File: config.mk
export PLATFORM = asap7
export DESIGN_NAME = autoconfig_chain
export DESIGN_NICKNAME = d
export VERILOG_FILES = /design/src/rtl/accel_pkg.sv /design/src/rtl/ac_rom_mux.sv /design/src/rtl/autoconfig_chain.sv
export SDC_FILE = /design/constraint.sdc
export NUM_CORES = 1
export LEC_CHECK = 0
export BUFFER_PORTS_ARGS = -buffer_cell BUFx2_ASAP7_75t_R
export CAP_MARGIN = 0
export CORE_MARGIN = 1.2
export CORE_UTILIZATION = 35
export CORNER = WC
export CTS_CLUSTER_SIZE = 30
export DETAILED_ROUTE_END_ITERATION = 16
export GPL_TIMING_DRIVEN = 1
export SETUP_SLACK_MARGIN = 2.0
export SKIP_LAST_GASP = 1
export SYNTH_ARGS = -nofsm -noshare
export SYNTH_HDL_FRONTEND = slang
export SYNTH_SLANG_ARGS = --single-unit
File: constraint.sdc
# times in ps, capacitances in fF
create_clock -name CPU_CLK -period 820 [get_ports CPU_CLK]
set_input_delay 82 -clock CPU_CLK [delete_from_list [all_inputs] [get_ports CPU_CLK]]
set_output_delay 82 -clock CPU_CLK [all_outputs]
set_load 1 [all_outputs]
File: src/rtl/accel_pkg.sv
// Shared constants, FSM state type and nibble helper for the Zorro II AUTOCONFIG engine.
package accel_pkg;

    localparam logic [7:0] AC_WINDOW     = 8'hE8;

    // Register offsets are ADDRESS[7:1], i.e. byte offset divided by two.
    localparam logic [6:0] AC_ER_TYPE    = 7'h00;
    localparam logic [6:0] AC_ER_TYPE_LO = 7'h01;
    localparam logic [6:0] AC_PRODUCT    = 7'h02;
    localparam logic [6:0] AC_PRODUCT_LO = 7'h03;
    localparam logic [6:0] AC_BASE_HI    = 7'h24;
    localparam logic [6:0] AC_BASE_LO    = 7'h25;
    localparam logic [6:0] AC_SHUTUP     = 7'h26;

    typedef enum logic [1:0] {
        AC_IDLE,
        AC_ACCEPT,
        AC_WAIT,
        AC_ACK
    } ac_state_e;

    // Nibble k of a 32-bit word, k=0 being the most significant nibble.
    function automatic logic [3:0] nib_sel32(input logic [31:0] v, input logic [2:0] k);
        logic [31:0] s;
        s = v << {k, 2'b00};
        return s[31:28];
    endfunction

endpackage

File: src/rtl/ac_rom_mux.sv
// Combinational AUTOCONFIG parameter ROM: returns the (possibly inverted) nibble
// for the board selected by idx at register offset 'offset'.
module ac_rom_mux
    import accel_pkg::*;
#(
    parameter int                        NUM_BOARDS = 3,
    parameter int                        IDX_W      = $clog2(NUM_BOARDS + 1),
    parameter logic [15:0]               MFG_ID     = 16'h07DB,
    parameter logic [8*NUM_BOARDS-1:0]   ER_TYPE    = {8'hE0, 8'hC0, 8'hC0},
    parameter logic [8*NUM_BOARDS-1:0]   ER_PRODUCT = {8'h58, 8'h59, 8'h5A},
    parameter logic [31:0]               SERIAL     = 32'h0
) (
    input  logic [IDX_W-1:0] idx,
    input  logic [6:0]       offset,
    output logic [3:0]       nibble
);

    logic [7:0] type_b;
    logic [7:0] prod_b;
    logic [3:0] raw;
    logic [2:0] ser_k;

    always_comb begin
        type_b = ER_TYPE[7:0];
        prod_b = ER_PRODUCT[7:0];
        for (int i = 1; i < NUM_BOARDS; i++) begin
            if (idx == IDX_W'(i)) begin
                type_b = ER_TYPE[8*i +: 8];
                prod_b = ER_PRODUCT[8*i +: 8];
            end
        end
    end

    // Serial occupies offsets 12..19; adding 4 to the low three bits maps them onto 0..7.
    assign ser_k = offset[2:0] + 3'd4;

    always_comb begin
        raw = 4'h0;
        case (offset)
            AC_ER_TYPE:    raw = type_b[7:4];
            AC_ER_TYPE_LO: raw = type_b[3:0];
            AC_PRODUCT:    raw = prod_b[7:4];
            AC_PRODUCT_LO: raw = prod_b[3:0];
            7'h08, 7'h09, 7'h0A, 7'h0B:
                raw = nib_sel32({MFG_ID, 16'h0000}, {1'b0, offset[1:0]});
            7'h0C, 7'h0D, 7'h0E, 7'h0F, 7'h10, 7'h11, 7'h12, 7'h13:
                raw = nib_sel32(SERIAL, ser_k);
            default:       raw = 4'h0;
        endcase
        nibble = (offset == AC_ER_TYPE || offset == AC_ER_TYPE_LO) ? raw : ~raw;
    end

endmodule

File: src/rtl/autoconfig_chain.sv
// Zorro II AUTOCONFIG engine: presents NUM_BOARDS logical boards in turn in the $E8xxxx
// window, serves ROM nibbles, captures base addresses and generates its own DTACK.
module autoconfig_chain
    import accel_pkg::*;
#(
    parameter int                        NUM_BOARDS = 3,
    parameter int                        DTACK_WAIT = 1,
    parameter logic [15:0]               MFG_ID     = 16'h07DB,
    parameter logic [8*NUM_BOARDS-1:0]   ER_TYPE    = {8'hE0, 8'hC0, 8'hC0},
    parameter logic [8*NUM_BOARDS-1:0]   ER_PRODUCT = {8'h58, 8'h59, 8'h5A},
    parameter logic [31:0]               SERIAL     = 32'h0
) (
    input  logic                      CPU_CLK,
    input  logic                      RESET,
    input  logic                      CPU_AS,
    input  logic                      UDS,
    input  logic                      LDS,
    input  logic                      RW,
    input  logic [23:1]               ADDRESS,
    input  logic [3:0]                DATA_IN,
    output logic [3:0]                DATA_OUT,
    output logic                      DATA_OE,
    output logic                      AC_DTACK,
    output logic [8*NUM_BOARDS-1:0]   BASE,
    output logic [NUM_BOARDS-1:0]     CONFIGURED,
    output logic [NUM_BOARDS-1:0]     SHUTUP,
    output logic                      ALL_DONE
);

    localparam int               IDX_W     = $clog2(NUM_BOARDS + 1);
    localparam logic [IDX_W-1:0] IDX_DONE  = IDX_W'(NUM_BOARDS);
    localparam logic [2:0]       WAIT_LOAD = (DTACK_WAIT > 0) ? 3'(DTACK_WAIT - 1) : 3'd0;

    // Bus handshake: a cycle starts when synchronised AS and DS are both low on a hit;
    // AC_DTACK stays low from ACK until synchronised AS returns high, and an AS release
    // before ACK aborts the cycle without any DTACK.
    logic as_s1, as_s2, ds_s1, ds_s2;
    ac_state_e state, state_nx;
    logic [2:0]       cnt;
    logic [IDX_W-1:0] idx;
    logic [3:0]       lo_nib;
    logic [6:0]       off_q;
    logic [3:0]       din_q;
    logic             rw_q;
    logic [3:0]       data_out_q;
    logic             data_oe_q;
    logic [7:0]       base_r [NUM_BOARDS];
    logic [NUM_BOARDS-1:0] conf_q, shut_q;
    logic [3:0]       rom_nib;
    logic             all_done, hit, strobe, go;

    wire unused_addr = &{1'b0, ADDRESS[15:8]};

    always_ff @(posedge CPU_CLK or negedge RESET) begin
        if (!RESET) begin
            as_s1 <= 1'b1;
            as_s2 <= 1'b1;
            ds_s1 <= 1'b1;
            ds_s2 <= 1'b1;
        end else begin
            as_s1 <= CPU_AS;
            as_s2 <= as_s1;
            ds_s1 <= UDS & LDS;
            ds_s2 <= ds_s1;
        end
    end

    assign all_done = (idx == IDX_DONE);
    assign hit      = (ADDRESS[23:16] == AC_WINDOW) && !all_done;
    assign strobe   = !as_s2 && !ds_s2;
    assign go       = (state == AC_IDLE) && strobe && hit;

    ac_rom_mux #(
        .NUM_BOARDS (NUM_BOARDS),
        .IDX_W      (IDX_W),
        .MFG_ID     (MFG_ID),
        .ER_TYPE    (ER_TYPE),
        .ER_PRODUCT (ER_PRODUCT),
        .SERIAL     (SERIAL)
    ) u_rom (
        .idx    (idx),
        .offset (ADDRESS[7:1]),
        .nibble (rom_nib)
    );

    always_comb begin
        state_nx = state;
        case (state)
            AC_IDLE:   if (go) state_nx = AC_ACCEPT;
            AC_ACCEPT: begin
                if (as_s2)                state_nx = AC_IDLE;
                else if (DTACK_WAIT == 0) state_nx = AC_ACK;
                else                      state_nx = AC_WAIT;
            end
            AC_WAIT: begin
                if (as_s2)            state_nx = AC_IDLE;
                else if (cnt == 3'd0) state_nx = AC_ACK;
            end
            AC_ACK:    if (as_s2) state_nx = AC_IDLE;
            default:   state_nx = AC_IDLE;
        endcase
    end

    always_ff @(posedge CPU_CLK or negedge RESET) begin
        if (!RESET) begin
            state      <= AC_IDLE;
            cnt        <= 3'd0;
            idx        <= '0;
            lo_nib     <= 4'h0;
            off_q      <= 7'h00;
            din_q      <= 4'h0;
            rw_q       <= 1'b1;
            data_out_q <= 4'h0;
            data_oe_q  <= 1'b0;
            conf_q     <= '0;
            shut_q     <= '0;
            for (int b = 0; b < NUM_BOARDS; b++) base_r[b] <= 8'h00;
        end else begin
            state <= state_nx;

            if (go) begin
                off_q      <= ADDRESS[7:1];
                din_q      <= DATA_IN;
                rw_q       <= RW;
                data_out_q <= rom_nib;
                data_oe_q  <= RW;
            end else if (state_nx == AC_IDLE) begin
                data_oe_q  <= 1'b0;
            end

            if (state == AC_ACCEPT)
                cnt <= WAIT_LOAD;
            else if (state == AC_WAIT && cnt != 3'd0)
                cnt <= cnt - 3'd1;

            // ACCEPT lasts exactly one cycle per strobe, so each write commits once.
            if (state == AC_ACCEPT && !rw_q && !all_done) begin
                case (off_q)
                    AC_BASE_LO: lo_nib <= din_q;
                    AC_BASE_HI: begin
                        for (int b = 0; b < NUM_BOARDS; b++) begin
                            if (idx == IDX_W'(b)) begin
                                base_r[b] <= {din_q, lo_nib};
                                conf_q[b] <= 1'b1;
                            end
                        end
                        idx <= idx + IDX_W'(1);
                    end
                    AC_SHUTUP: begin
                        for (int b = 0; b < NUM_BOARDS; b++)
                            if (idx == IDX_W'(b)) shut_q[b] <= 1'b1;
                        idx <= idx + IDX_W'(1);
                    end
                    default: ;
                endcase
            end
        end
    end

    for (genvar g = 0; g < NUM_BOARDS; g++) begin : g_base
        assign BASE[8*g +: 8] = base_r[g];
    end

    assign DATA_OUT   = data_out_q;
    assign DATA_OE    = data_oe_q;
    assign AC_DTACK   = (state != AC_ACK);
    assign CONFIGURED = conf_q;
    assign SHUTUP     = shut_q;
    assign ALL_DONE   = all_done;

endmodule

File: asap7_excerpts/config.mk
# Excerpt of asap7/config.mk
# The design's config.mk overrides what is set with ?=.
export DONT_USE_CELLS          = *x1p*_ASAP7* *xp*_ASAP7*
export DONT_USE_CELLS          += SDF* ICG*
export IO_PLACER_H             ?= M4
export IO_PLACER_V             ?= M5
export PLACE_DENSITY ?= 0.60
export MIN_ROUTING_LAYER       ?= M2
export MIN_CLK_ROUTING_LAYER   ?= M4
export MAX_ROUTING_LAYER       ?= M7
File: asap7_excerpts/tech.lef
# Excerpt of asap7/lef/asap7_tech_1x_201209.lef
LAYER M1
  TYPE ROUTING ;
  DIRECTION VERTICAL ;
  PITCH 0.036 ;
  WIDTH 0.018 ;
END M1
LAYER M2
  TYPE ROUTING ;
  DIRECTION HORIZONTAL ;
  WIDTH 0.018 ;
  PITCH 0.045 0.036 ;
END M2
LAYER M3
  TYPE ROUTING ;
  DIRECTION VERTICAL ;
  PITCH 0.036 ;
  WIDTH 0.018 ;
END M3
LAYER M4
  TYPE ROUTING ;
  DIRECTION HORIZONTAL ;
  PITCH 0.048 ;
  WIDTH 0.024 ;
END M4
LAYER M5
  TYPE ROUTING ;
  DIRECTION VERTICAL ;
  PITCH 0.048 ;
  WIDTH 0.024 ;
END M5
LAYER M6
  TYPE ROUTING ;
  DIRECTION HORIZONTAL ;
  PITCH 0.064 ;
  WIDTH 0.032 ;
END M6
LAYER M7
  TYPE ROUTING ;
  DIRECTION VERTICAL ;
  PITCH 0.064 ;
  WIDTH 0.032 ;
  TYPE ROUTING ;
  DIRECTION VERTICAL ;
END M7
# Excerpt of asap7/lef/asap7sc7p5t_28_R_1x_220121a.lef
SITE asap7sc7p5t
  CLASS CORE ;
  SIZE 0.054 BY 0.270 ;
END asap7sc7p5t
File: asap7_excerpts/setRC.tcl
# Excerpt of asap7/setRC.tcl
# Resistance in kohm and capacitance in fF, per um of wire. Final timing uses extracted values instead.
set_layer_rc -layer M2 -resistance 4.62311E-02 -capacitance 1.84542E-01
set_layer_rc -layer M3 -resistance 3.63251E-02 -capacitance 1.53955E-01
set_layer_rc -layer M4 -resistance 2.03083E-02 -capacitance 1.89434E-01
set_layer_rc -layer M5 -resistance 1.93005E-02 -capacitance 1.71593E-01
set_layer_rc -layer M6 -resistance 1.18619E-02 -capacitance 1.76146E-01
set_layer_rc -layer M7 -resistance 1.25311E-02 -capacitance 1.47030E-01
set_wire_rc -signal -resistance 3.23151E-02 -capacitance 1.73323E-01
set_wire_rc -clock -resistance 5.13971E-02 -capacitance 1.44549E-01
File: asap7_excerpts/cells.lib
/* An excerpt, not the whole library; the values are those that the flow read. Cells: for some kinds
   of gate, the type with the most instances after synthesis (run 1). Some cells of the worst setup
   path after layout (run 1) are included. Some of that path's arcs have their delay table, with
   only the index points near the path's slews and loads. All files have the units and conditions of
   the first. Other cells, attributes and tables are omitted. */
/* asap7/lib/NLDM/asap7sc7p5t_AO_RVT_SS_nldm_211120.lib.gz */
library (asap7sc7p5t_AO_RVT_SS_nldm_211120) {
  delay_model : table_lookup;
  capacitive_load_unit (1,ff);
  leakage_power_unit : "1pW";
  time_unit : "1ps";
  voltage_unit : "1V";
  nom_temperature : 100;
  nom_voltage : 0.63;
  operating_conditions (PVT_0P63V_100C) {
    process : 1;
    temperature : 100;
    voltage : 0.63;
  }
  cell (AO21x1_ASAP7_75t_R) {
    area : 0.08748;
    leakage_power () {
      value : 1595.57;
    }
    pin (Y) {
      direction : output;
      function : "(A1 * A2) + (B)";
      max_capacitance : 46.08;
    }
    pin (A1) {
      direction : input;
      capacitance : 0.514506;
      rise_capacitance : 0.514506;
      fall_capacitance : 0.50706;
    }
    pin (A2) {
      direction : input;
      capacitance : 0.528252;
      rise_capacitance : 0.528014;
      fall_capacitance : 0.528252;
    }
    pin (B) {
      direction : input;
      capacitance : 0.529141;
      rise_capacitance : 0.525341;
      fall_capacitance : 0.529141;
    }
  }
}
/* asap7/lib/NLDM/asap7sc7p5t_INVBUF_RVT_SS_nldm_220122.lib.gz */
library (asap7sc7p5t_INVBUF_RVT_SS_nldm_211120) {
  cell (INVx1_ASAP7_75t_R) {
    area : 0.04374;
    leakage_power () {
      value : 707.158;
    }
    pin (Y) {
      direction : output;
      function : "!A";
      max_capacitance : 46.08;
    }
    pin (A) {
      direction : input;
      capacitance : 0.578766;
      rise_capacitance : 0.578766;
      fall_capacitance : 0.578112;
    }
  }
}
/* asap7/lib/NLDM/asap7sc7p5t_OA_RVT_SS_nldm_211120.lib.gz */
library (asap7sc7p5t_OA_RVT_SS_nldm_211120) {
  lu_table_template (delay_template_7x7_x1) {
    variable_1 : input_net_transition;
    variable_2 : total_output_net_capacitance;
  }
  cell (OA21x2_ASAP7_75t_R) {
    area : 0.10206;
    leakage_power () {
      value : 2495.68;
    }
    pin (Y) {
      direction : output;
      function : "(A1 * B) + (A2 * B)";
      max_capacitance : 92.16;
      timing () {
        related_pin : "A2";
        timing_sense : positive_unate;
        timing_type : combinational;
        cell_rise (delay_template_7x7_x1) {
          index_1 ("80, 160");
          index_2 ("1.44, 2.88");
          values ( \
            "50.5105, 56.3339", \
            "64.0367, 69.9439" \
          );
        }
      }
    }
    pin (A1) {
      direction : input;
      capacitance : 0.513005;
      rise_capacitance : 0.508331;
      fall_capacitance : 0.513005;
    }
    pin (A2) {
      direction : input;
      capacitance : 0.542924;
      rise_capacitance : 0.542924;
      fall_capacitance : 0.542145;
    }
    pin (B) {
      direction : input;
      capacitance : 0.531608;
      rise_capacitance : 0.531608;
      fall_capacitance : 0.525547;
    }
  }
}
/* asap7/lib/NLDM/asap7sc7p5t_SEQ_RVT_SS_nldm_220123.lib */
library (asap7sc7p5t_SEQ_RVT_SS_nldm_220123) {
  lu_table_template (delay_template_7x7) {
    variable_1 : input_net_transition;
    variable_2 : total_output_net_capacitance;
  }
  cell (DFFASRHQNx1_ASAP7_75t_R) {
    area : 0.37908;
    leakage_power () {
      value : 4004.39;
    }
    pin (QN) {
      direction : output;
      function : "IQN";
      max_capacitance : 46.08;
      timing () {
        related_pin : "CLK";
        timing_sense : non_unate;
        timing_type : rising_edge;
        cell_rise (delay_template_7x7) {
          index_1 ("20, 40, 80");
          index_2 ("5.76, 11.52, 23.04");
          values ( \
            "124.919, 163.711, 237.961", \
            "131.846, 170.7, 245.036", \
            "142.748, 181.592, 255.913" \
          );
        }
      }
    }
    pin (CLK) {
      direction : input;
      capacitance : 0.433982;
      rise_capacitance : 0.433982;
      fall_capacitance : 0.433396;
    }
    pin (D) {
      direction : input;
      capacitance : 0.527811;
      rise_capacitance : 0.527811;
      fall_capacitance : 0.521693;
    }
    pin (RESETN) {
      direction : input;
      capacitance : 0.704025;
      rise_capacitance : 0.704025;
      fall_capacitance : 0.701066;
    }
    pin (SETN) {
      direction : input;
      capacitance : 1.02641;
      rise_capacitance : 1.02641;
      fall_capacitance : 1.0259;
    }
    ff (IQN,IQNN) {
      clear : "!SETN";
      clocked_on : "CLK";
      next_state : "!D";
      preset : "!RESETN";
    }
  }
}
/* asap7/lib/NLDM/asap7sc7p5t_SIMPLE_RVT_SS_nldm_211120.lib.gz */
library (asap7sc7p5t_SIMPLE_RVT_SS_nldm_211120) {
  lu_table_template (delay_template_7x7_x1) {
    variable_1 : input_net_transition;
    variable_2 : total_output_net_capacitance;
  }
  cell (AND4x1_ASAP7_75t_R) {
    area : 0.10206;
    pin (Y) {
      direction : output;
      function : "(A * B * C * D)";
      max_capacitance : 46.08;
      timing () {
        related_pin : "B";
        timing_sense : positive_unate;
        timing_type : combinational;
        cell_rise (delay_template_7x7_x1) {
          index_1 ("80, 160, 320");
          index_2 ("5.76, 11.52");
          values ( \
            "95.1994, 132.571", \
            "108.48, 146.364", \
            "128.777, 166.628" \
          );
        }
      }
    }
    pin (A) {
      direction : input;
      capacitance : 0.553061;
      rise_capacitance : 0.552403;
      fall_capacitance : 0.553061;
    }
    pin (B) {
      direction : input;
      capacitance : 0.510941;
      rise_capacitance : 0.510941;
      fall_capacitance : 0.502132;
    }
    pin (C) {
      direction : input;
      capacitance : 0.507309;
      rise_capacitance : 0.507309;
      fall_capacitance : 0.496968;
    }
    pin (D) {
      direction : input;
      capacitance : 0.526481;
      rise_capacitance : 0.526481;
      fall_capacitance : 0.514802;
    }
  }
  cell (AND5x2_ASAP7_75t_R) {
    area : 0.2916;
    pin (Y) {
      direction : output;
      function : "(A * B * C * D * E)";
      max_capacitance : 368.64;
      timing () {
        related_pin : "E";
        timing_sense : positive_unate;
        timing_type : combinational;
        cell_rise (delay_template_7x7_x1) {
          index_1 ("5, 10, 20, 40");
          index_2 ("5.76, 11.52");
          values ( \
            "73.4575, 94.1477", \
            "74.9466, 95.5762", \
            "77.3268, 98.0299", \
            "81.2352, 101.884" \
          );
        }
      }
    }
    pin (A) {
      direction : input;
      capacitance : 0.930814;
      rise_capacitance : 0.92823;
      fall_capacitance : 0.930814;
    }
    pin (B) {
      direction : input;
      capacitance : 0.885103;
      rise_capacitance : 0.885103;
      fall_capacitance : 0.854227;
    }
    pin (C) {
      direction : input;
      capacitance : 0.912315;
      rise_capacitance : 0.912315;
      fall_capacitance : 0.880803;
    }
    pin (D) {
      direction : input;
      capacitance : 0.881985;
      rise_capacitance : 0.881985;
      fall_capacitance : 0.84316;
    }
    pin (E) {
      direction : input;
      capacitance : 0.86807;
      rise_capacitance : 0.86807;
      fall_capacitance : 0.830195;
    }
  }
}
[Use of the excerpt's cells after synthesis (run 1)]
Cells by type
  INVx1: count 65, area of all instances 2.843 um^2
  DFFASRHQNx1: count 62, area of all instances 23.503 um^2
  OA21x2: count 35, area of all instances 3.572 um^2
  AO21x1: count 23, area of all instances 2.012 um^2
  AND4x1: count 13, area of all instances 1.327 um^2
  AND5x2: count 2, area of all instances 0.583 um^2
  other types (26): count 100, area of all instances 10.527 um^2
  all cells: count 300, area of all instances 44.367 um^2

[Worst setup path after layout (run 1), arc by arc]
Extracted parasitics: loads include the wires, and delays are computed at the effective capacitance, not at the whole load.
Start of the path
  path kind: register to register
  clock arrival at the launching flip-flop: 86.2 ps
Arc by arc
  DFFASRHQNx1: arc CLK to QN, edge in and out rise to rise, wire delay to the input 0.0 ps, input slew 28.4 ps, fanout 9, output load 8.08 fF, arc delay 142.6 ps
  OA21x2: arc A2 to Y, edge in and out rise to rise, wire delay to the input 1.8 ps, input slew 137.6 ps, fanout 1, output load 0.97 fF, arc delay 58.3 ps
  AND5x2: arc E to Y, edge in and out rise to rise, wire delay to the input 0.1 ps, input slew 19.9 ps, fanout 14, output load 10.58 fF, arc delay 93.1 ps
  AND4x1: arc B to Y, edge in and out rise to rise, wire delay to the input 2.4 ps, input slew 94.3 ps, fanout 9, output load 6.89 fF, arc delay 104.0 ps
  OA21x2: arc A2 to Y, edge in and out rise to rise, wire delay to the input 2.0 ps, input slew 114.5 ps, fanout 1, output load 0.86 fF, arc delay 54.0 ps
End of the path
  data arrival time: 544.6 ps
  data required time: 880.0 ps
  path slack: 335.4 ps

==> impl_metrics.yaml, run 1 <==
power:
  pwr-share-seq_pct: 38.0
  p_switching_uw: 32.0
  power_density_nw_per_um2: 2100
  pwr-share-clk_pct: 51.8
  leakage_uw: 0.584
  ir_drop_mv: 0.953
  sw_frac_of_total_pct: 28.0
  finalPower_uw: 114
  internal_power_uw: 81.6
  combinationalPowerShare_pct: 10.2
critical_path:
  crit_slowest_cell: "DFFASRHQNx1"
  endpoint_kind: "flip-flop"
  max_stage_delay_ps: 143
  path_class: "reg -> reg"
  path_delay_family: "simple AND/OR/NAND/NOR gates"
  path_cells: "OA21x2 > AND5x2 > AND4x1 > OA21x2"
  worst-path-buf-inv: 0
  critPathMaxFanout: 14
  required_ps: 880
  critPathArrivalTime_ps: 545
  crit_path_frequent_cell: "OA21x2"
  critPathLaunchType: "flip-flop"
logic_synthesis:
  yosys_warnings: 1
  async_flop_share_pct: 100
  yosysTopAreaCell: "DFFASRHQNx1"
  synthFlopType: "DFFASRHQNx1"
  netlist_area_um2: 44.4
  synth_top_area_share_pct: 53.0
  syn_avg_cell_area_um2: 0.148
  synth-seq-cells: 62
  synth_area_leaders: "DFFASRHQNx1 (53%), OA21x2 (8.1%), INVx1 (6.4%), OR4x1 (5.1%), AO21x1 (4.5%)"
  syn_inst: 300
  yosysSeqAreaShare_pct: 53.0
  ys_types: 32
  ys_top_cells_by_count: "INVx1 (65), DFFASRHQNx1 (62), OA21x2 (35)"
  synth_most_common_cell: "INVx1"
sta:
  tightest_slew_ps: 230
  rsz0062_at_grt: "no"
  fin_crit_sh_pct: 59.1
  finClkSkew_ps: 6.15
  finalHoldViolCount: 0
  fmax_mhz: 2060
  period_needed_ps: 485
  slew_headroom_pct: 28.0
  setup_violations: 0
  slew_viol_final: 0
  tns_ps: 0
detailed_routing:
  vias_per_cell: 6.04
  wl_m4_um: 77
  wl_m3_um: 415
  routed_wl_um: 892
  drc: 0
  routed-via-count: 3038
  drt-m2-wl_um: 363
  routedWlPerCell_um: 1.77
  first_pass_iters: 3
  drtAntennaViolNets: 0
  drt_iter0_drc: 109
cts:
  clk_latency_ps: 88
  cts_resized: 0
  htreeDepth: 3
  clk_pin_slew_worst_paths_ps: 31
  cts_setup_buffers: 0
  cts_buffers: 9
  cts_hold_buf: 1
  clockRootBuffer: "BUFx4"
  clk_path_buf_depth: 2
  clkSinkCount: 62
  cts_tree: "built"
finish:
  n_antenna_cell: 0
  fillers: 680
  regArea_um2: 23.5
  layout-drive-gt1-share_pct: 32.8
  multi_input_area_um2: 16.2
  nets: 449
  syn_to_final_growth_pct: 22.4
die:
  num_rows: 41
  start_util_pct: 35.9
  die_area_um2: 187
  pin_count: 70
  core_area_um2: 124
  die_y_um: 13.7
  die_w_um: 13.7
placed_design:
  gp_congestion: 0.541
  io_buffers: 61
  hpwl_um: 665
outcome:
  status: "completed"
global_routing:
  grt_overflow: 0
  grt_pass1_wl_um: 1470
  grt_pass1_vias: 2984
  grt_max_degree: 46
  grt.total_usage_pct: 6.23
flow_run:
  drv_cap: 0
min_path:
  min_path_type: "in -> reg"
## flip-flops by register name, indices dropped and copies added (netlist names)
signal / cells
idx: 2
ds_s1: 1
as_s2: 1
state: 2
rw_q: 1
CONFIGURED: 3
DATA_OUT: 4
ds_s2: 1
BASE: 24
as_s1: 1
din_q: 4
lo_nib: 4
SHUTUP: 3
off_q: 7
DATA_OE: 1
cnt: 3
## power groups by stage
stage	combinational, µW	sequential (µW)	clock [µW]
4_1_cts	11.7	43.3	60.4
5_1_grt	12.5	43.4	62.6
3_3_place_gp	11.5	44.5	0
2_1_floorplan	7.77	44.2	0
3_5_place_dp	11.6	44.5	0
6_report	11.7	43.3	59.2
## placed cells by master, fill, tap and decap left out, drive strengths merged
cell       count
AND2          10
DFFASRHQN     62
AOI21         10
AOI22          1
OR5            4
OA21          35
AND3           4
AND4          14
AO221          1
NAND3          1
BUF           78
AO21          24
NAND2          7
XOR2           1
AOI221         1
OAI21          1
NOR2           2
AO32           1
OA211          2
OR2            4
AND5           6
INV           66
TIEHI         62
OR4           22
XNOR2          2
## metal layers
metal  share of wire (%)  global-route usage [%]  vias to the layer above
M4                   8.6                    2.27                       37
M5                   4.0                    2.51                        0
M1                     -                       -                     1177
M7                     0                       0                        -
M3                    47                    12.0                      144
M2                    41                    14.0                     1680
M6                     0                       0                        0
## cells by family after synthesis
kind of cell,synth area share [%]
simple gates,17.8
flops,53.0
compound gates,17.6
buf+inv,10.4
other cells,0.0986
xor+xnor,1.12
## cell type report
class | instances | area share, %
clock buffers | 15 | 3.60
clock inverters | 1 | 0.134
inverters | 65 | 5.23
multi-input cells | 153 | 29.9
flip-flops and latches | 62 | 43.3
well taps | 82 | 4.40
tie cells | 62 | 4.99
repair buffers | 63 | 8.48
## per-stage QoR
step	util [%]	cells	hold WS [ps]	worst slack (ps)	area, µm²
2_1_floorplan	-	361	39.2	441	47.0
3_3_place_gp	42.2	486	68.0	340	52.2
3_5_place_dp	42.2	486	69.1	339	52.2
4_1_cts	43.9	503	14.1	335	54.3
5_1_grt	43.9	503	9.39	315	54.3
6_report	43.9	503	18.1	335	54.3
## path summary, 6_finish.rpt
check / from / end / slack, ps / cells past startpoint
min in group asynchronous: RESET / CONFIGURED[2] / 22 / 1
hold / removal: LDS / ds_s1 / 18 / 2
setup / recovery: idx[0] / BASE[4] / 335 / 4
hold reg to reg: as_s1 / as_s2 / 64 / 1
max in group asynchronous: RESET / din_q[2] / 636 / 2
setup reg to reg: idx[0] / BASE[4] / 335 / 4
Note: power is estimated with default switching activity, not from simulation.
==> inputs of run 2 (changes only) <==
==> constraint.sdc (replaced) <==
# times in ps, capacitances in fF
create_clock -name CPU_CLK -period 470 [get_ports CPU_CLK]
set_input_delay 47 -clock CPU_CLK [delete_from_list [all_inputs] [get_ports CPU_CLK]]
set_output_delay 47 -clock CPU_CLK [all_outputs]
set_load 1 [all_outputs]
==> run 2 against run 1 <==
Against the previous run:
- register-to-register slack got worse by 310 ps
- highest routed layer unchanged
- global-route usage barely moved
- non-clock buffer count rose by 23
- largest power group unchanged
==> impl_metrics.yaml, run 2 (synthesized netlist as in run 1, its figures left out) <==
sta:
  setup_violations: 0
  finalHoldViolCount: 0
  rsz0062_at_grt: "no"
  slew_headroom_pct: 32.4
  slew_viol_final: 0
  finClkSkew_ps: 5.79
  fmax_mhz: 2230
  fin_crit_sh_pct: 95.4
  hold-worst-slack_ps: 6.66
  tns_ps: 0
  tightest_slew_ps: 216
  period_needed_ps: 448
power:
  leakage_uw: 0.606
  power_density_nw_per_um2: 3340
  ir_drop_mv: 1.65
global_routing:
  grt_pass1_wl_um: 1460
  grt_max_degree: 44
  grt_pass1_vias: 2975
  grt_overflow: 0
  grt.total_usage_pct: 6.22
die:
  die_w_um: 13.7
  start_util_pct: 35.9
  die_y_um: 13.7
  num_rows: 41
  pin_count: 70
  core_area_um2: 124
  die_area_um2: 187
critical_path:
  r2r_slack_ps: 22
  critPathArrivalTime_ps: 530
  critPathMaxFanout: 20
  endpoint_kind: "flip-flop"
  required_ps: 552
  critPathLaunchType: "flip-flop"
  path_class: "reg -> reg"
detailed_routing:
  drt_iter0_drc: 73
  top_layer_used: "M5"
  drc: 0
  routed_wl_um: 909
  wl_m4_um: 85
  routed-via-count: 3207
  routedWlPerCell_um: 1.73
  wl_m3_um: 419
  drt-m2-wl_um: 364
  vias_per_cell: 6.11
  drtAntennaViolNets: 0
  first_pass_iters: 3
finish:
  fillers: 655
  largest_reg_flops: 24
  nets: 472
  multi_input_area_um2: 16.2
  n_antenna_cell: 0
  regArea_um2: 23.5
  layout_commonest_cell: "BUFx2"
  layout-drive-gt1-share_pct: 36.1
  syn_to_final_growth_pct: 25.4
  final_area_um2: 55.7
  most-common-layout-cells: "BUFx2 (83), INVx1 (65), DFFASRHQNx1 (62), TIEHIx1 (62), OA21x2 (35)"
flow_run:
  drv_cap: 0
cts:
  clk_pin_slew_worst_paths_ps: 31
  clk_path_buf_depth: 2
  clk_latency_ps: 88
  clkSinkCount: 62
  clockRootBuffer: "BUFx4"
  cts_tree: "built"
  cts_buffers: 9
  htreeDepth: 3
placed_design:
  post_dp_cell_area_um2: 52.9
  io_buffers: 61
  hpwl_um: 685
  gp_congestion: 0.560
outcome:
  status: "completed"
min_path:
  min_path_type: "in -> reg"
## run 2: changes by cell type in the layout (fill, tap and decap cells not counted)
cell / previous run / this run
INVx3: 1 / 3
BUFx10: 3 / 0
BUFx8: 2 / 3
BUFx3: 1 / 3
BUFx2: 63 / 83
## run 2: final timing paths
kind / startpoint / to / depth (start not counted)
setup / recovery: idx[0] / BASE[21] / 5
hold / removal: ADDRESS[1] / off_q[0] / 2
setup reg to reg: idx[0] / BASE[21] / 5
hold reg to reg: as_s1 / as_s2 / 1
max in group asynchronous: RESET / off_q[1] / 3
min in group asynchronous: RESET / CONFIGURED[2] / 2
## run 2: metal layers
| metal | up-vias | track usage [%] |
|---|---|---|
| M1 | 1222 | - |
| M2 | 1754 | 14.2 |
| M3 | 187 | 11.7 |
| M4 | 44 | 2.19 |
| M5 | 0 | 2.62 |
| M6 | 0 | 0 |
| M7 | - | 0 |
## run 2: layout make-up
type	instances	share of cell area (%)
Tap cell	82	4.30
Clock buffer	12	2.59
Timing Repair Buffer	86	11.3
Multi-Input combinational cell	153	29.2
Inverter	65	5.11
Clock inverter	3	0.393
Sequential cell	62	42.2
Tie cell	62	4.87
## run 2: metrics by stage
step	utilization (%)	worst slack, ps	cells	power [µW]
final	45.0	21.8	525	186
after global routing	45.0	10.8	525	194
after CTS	44.9	26.8	523	187
after detailed placement	42.7	32.7	495	97.8
after global placement	42.7	35.6	495	97.5
after floorplan	-	91.5	361	90.3
## run 2: critical path: stages (launching register included)
cell and delay, ps:
DFFASRHQNx1 112, BUFx3 50, OAI21x1 17, OR5x1 149, OR4x1 78, OA21x2 30
## run 2: timing repair
action	CTS	global route
hold endpoints to repair	47	2
hold buffers	13	2
setup buffers	0	0
gates resized for setup	0	0
setup endpoints to repair	0	0
## run 2: report_power, final
part | switching, µW | internal, µW
Sequential | 1.49 | 73.5
Combinational | 12.6 | 9.24
Clock | 42.6 | 45.6
==> inputs of run 3 (changes only) <==
--- a/config.mk
+++ b/config.mk
@@ -15,6 +15,7 @@
 export GPL_TIMING_DRIVEN = 1
 export SETUP_SLACK_MARGIN = 2.0
 export SKIP_LAST_GASP = 1
+export SLEW_MARGIN = 30
 export SYNTH_ARGS = -nofsm -noshare
 export SYNTH_HDL_FRONTEND = slang
 export SYNTH_SLANG_ARGS = --single-unit
==> constraint.sdc (replaced) <==
# times in ps, capacitances in fF
create_clock -name CPU_CLK -period 430 [get_ports CPU_CLK]
set_input_delay 43 -clock CPU_CLK [delete_from_list [all_inputs] [get_ports CPU_CLK]]
set_output_delay 43 -clock CPU_CLK [all_outputs]
set_load 1 [all_outputs]
==> run 3 against run 2 <==
Against the previous run:
- core utilization rose by 0.88 points
- sequential power grew 9.5%
- cell area up 2.0%
- non-clock buffer count is 9 higher
- worst setup slack lost 6.8 ps
- first-iteration DRC count rose by 2.7%
- global-route usage grew 0.17 points
- largest cell class unchanged
- highest routed layer unchanged
==> impl_metrics.yaml, run 3 (synthesized netlist as in run 1, its figures left out) <==
sta:
  fin_crit_sh_pct: 96.5
  setup_violations: 0
  rsz0062_at_grt: "no"
  tns_ps: 0
  finClkSkew_ps: 5.47
  period_needed_ps: 415
  finalHoldViolCount: 0
  fmax_mhz: 2410
  slew_viol_final: 0
  tightest_slew_ps: 119
  slew_headroom_pct: 62.8
detailed_routing:
  routed-via-count: 3292
  routed_wl_um: 928
  drc: 0
  drt_iter0_drc: 75
  first_pass_iters: 4
  routedWlPerCell_um: 1.73
  drtAntennaViolNets: 0
  vias_per_cell: 6.15
critical_path:
  critPathLaunchType: "flip-flop"
  path_delay_family: "simple AND/OR/NAND/NOR gates"
  path_class: "reg -> reg"
  worst-path-buf-inv: 0
  critPathMaxFanout: 9
  max_stage_delay_ps: 120
  path_cells: "OA21x2 > AND5x2 > AND4x1 > OA21x2"
  required_ps: 491
  critPathArrivalTime_ps: 476
  endpoint_kind: "flip-flop"
  crit_slowest_cell: "DFFASRHQNx1"
  crit_path_frequent_cell: "OA21x2"
cts:
  clk_path_buf_depth: 2
  clkSinkCount: 62
  clockRootBuffer: "BUFx4"
  cts_tree: "built"
  cts_buffers: 9
  clk_pin_slew_worst_paths_ps: 31
  clk_latency_ps: 89
  htreeDepth: 3
power:
  power_density_nw_per_um2: 3650
  sw_frac_of_total_pct: 30.5
  ir_drop_mv: 2.10
  pwr-share-clk_pct: 47.6
  combinationalPowerShare_pct: 12.7
  pwr-share-seq_pct: 39.7
  leakage_uw: 0.626
  internal_power_uw: 143
  p_switching_uw: 63.1
finish:
  layout_commonest_cell: "BUFx2"
  fin_cells: 535
  fillers: 668
  final_area_um2: 56.7
  postLayoutCoreUtil_pct: 45.9
  regArea_um2: 23.5
  multi_input_area_um2: 16.2
  nets: 481
  most-common-layout-cells: "BUFx2 (92), INVx1 (65), DFFASRHQNx1 (62), TIEHIx1 (62), OA21x2 (35)"
  n_antenna_cell: 0
  syn_to_final_growth_pct: 27.9
  largest_reg_flops: 24
  layout-drive-gt1-share_pct: 37.5
die:
  die_area_um2: 187
  start_util_pct: 35.9
  pin_count: 70
  die_w_um: 13.7
  num_rows: 41
  core_area_um2: 124
  die_y_um: 13.7
global_routing:
  grt_overflow: 0
  grt_pass1_vias: 3061
  grt.total_usage_pct: 6.39
  grt_max_degree: 22
  grt_pass1_wl_um: 1480
outcome:
  status: "completed"
placed_design:
  dp_cells: 498
  gp_congestion: 0.576
  hpwl_um: 703
  io_buffers: 61
  post_dp_cell_area_um2: 53.5
min_path:
  min_path_type: "in -> reg"
flow_run:
  drv_cap: 0
-- run 3: cell count changes in the layout (fill, tap and decap cells not counted) --
cell     before  now
INVx4         0    1
BUFx8         3    0
BUFx2        83   92
BUFx10        0    3
BUFx12f       0    1
INVx3         3    1
BUFx6f        0    1
-- run 3: power by group through the flow --
stage	clock network (µW)	registers (µW)	logic, µW
global route	106	82.3	27.9
finish	98.7	82.2	26.2
global placement	0	84.4	22.4
detailed placement	0	84.5	23.6
CTS	100	82.2	25.9
floorplan	0	84.1	14.5
-- run 3: area by class of cell --
type,instances,share of cell area (%)
inverter,65,5.01
tie,62,4.78
clock inverter,2,0.283
tap,82,4.21
multi-input combinational,153,28.6
sequential,62,41.4
timing repair buffer,95,13.0
clock buffer,14,2.72
-- run 3: repair_timing --
item | 4_1_cts | 5_1_grt
hold buffers | 18 | 3
resized for setup | 0 | 0
setup buffers | 0 | 0
endpoints found under the hold margin | 26 | 4
-- run 3: per-stage QoR --
stage,power (µW),setup WS [ps],hold WS (ps)
after global routing,216,2.07,4.97
after global placement,107,20.3,51.0
final,207,15.0,12.6
after detailed placement,108,17.0,51.1
after floorplan,98.6,51.5,0.158
after CTS,208,14.9,0.864
-- run 3: worst paths after layout --
path                             from       end  slack, ps  cells past startpoint
hold / removal             ADDRESS[6]  off_q[5]         13                      3
setup reg to reg               idx[0]   BASE[1]         15                      4
setup / recovery               idx[0]   BASE[1]         15                      4
max in group asynchronous       RESET  din_q[1]        353                      4
min in group asynchronous       RESET      rw_q         21                      4
hold reg to reg                 ds_s1     ds_s2         65                      1
-- run 3: worst min-delay path, stage by stage --
cell and delay, ps:
BUFx2 23, BUFx2 28, OA21x2 35
-- run 3: per-layer routing --
layer  track usage [%]  vias to the layer above  wire (µm)
M1                   -                     1243          -
M5                2.73                        0         40
M7                   0                        -          0
M3                12.2                      194        443
M4                2.32                       42         83
M2                14.3                     1813        361
M6                   0                        0          0
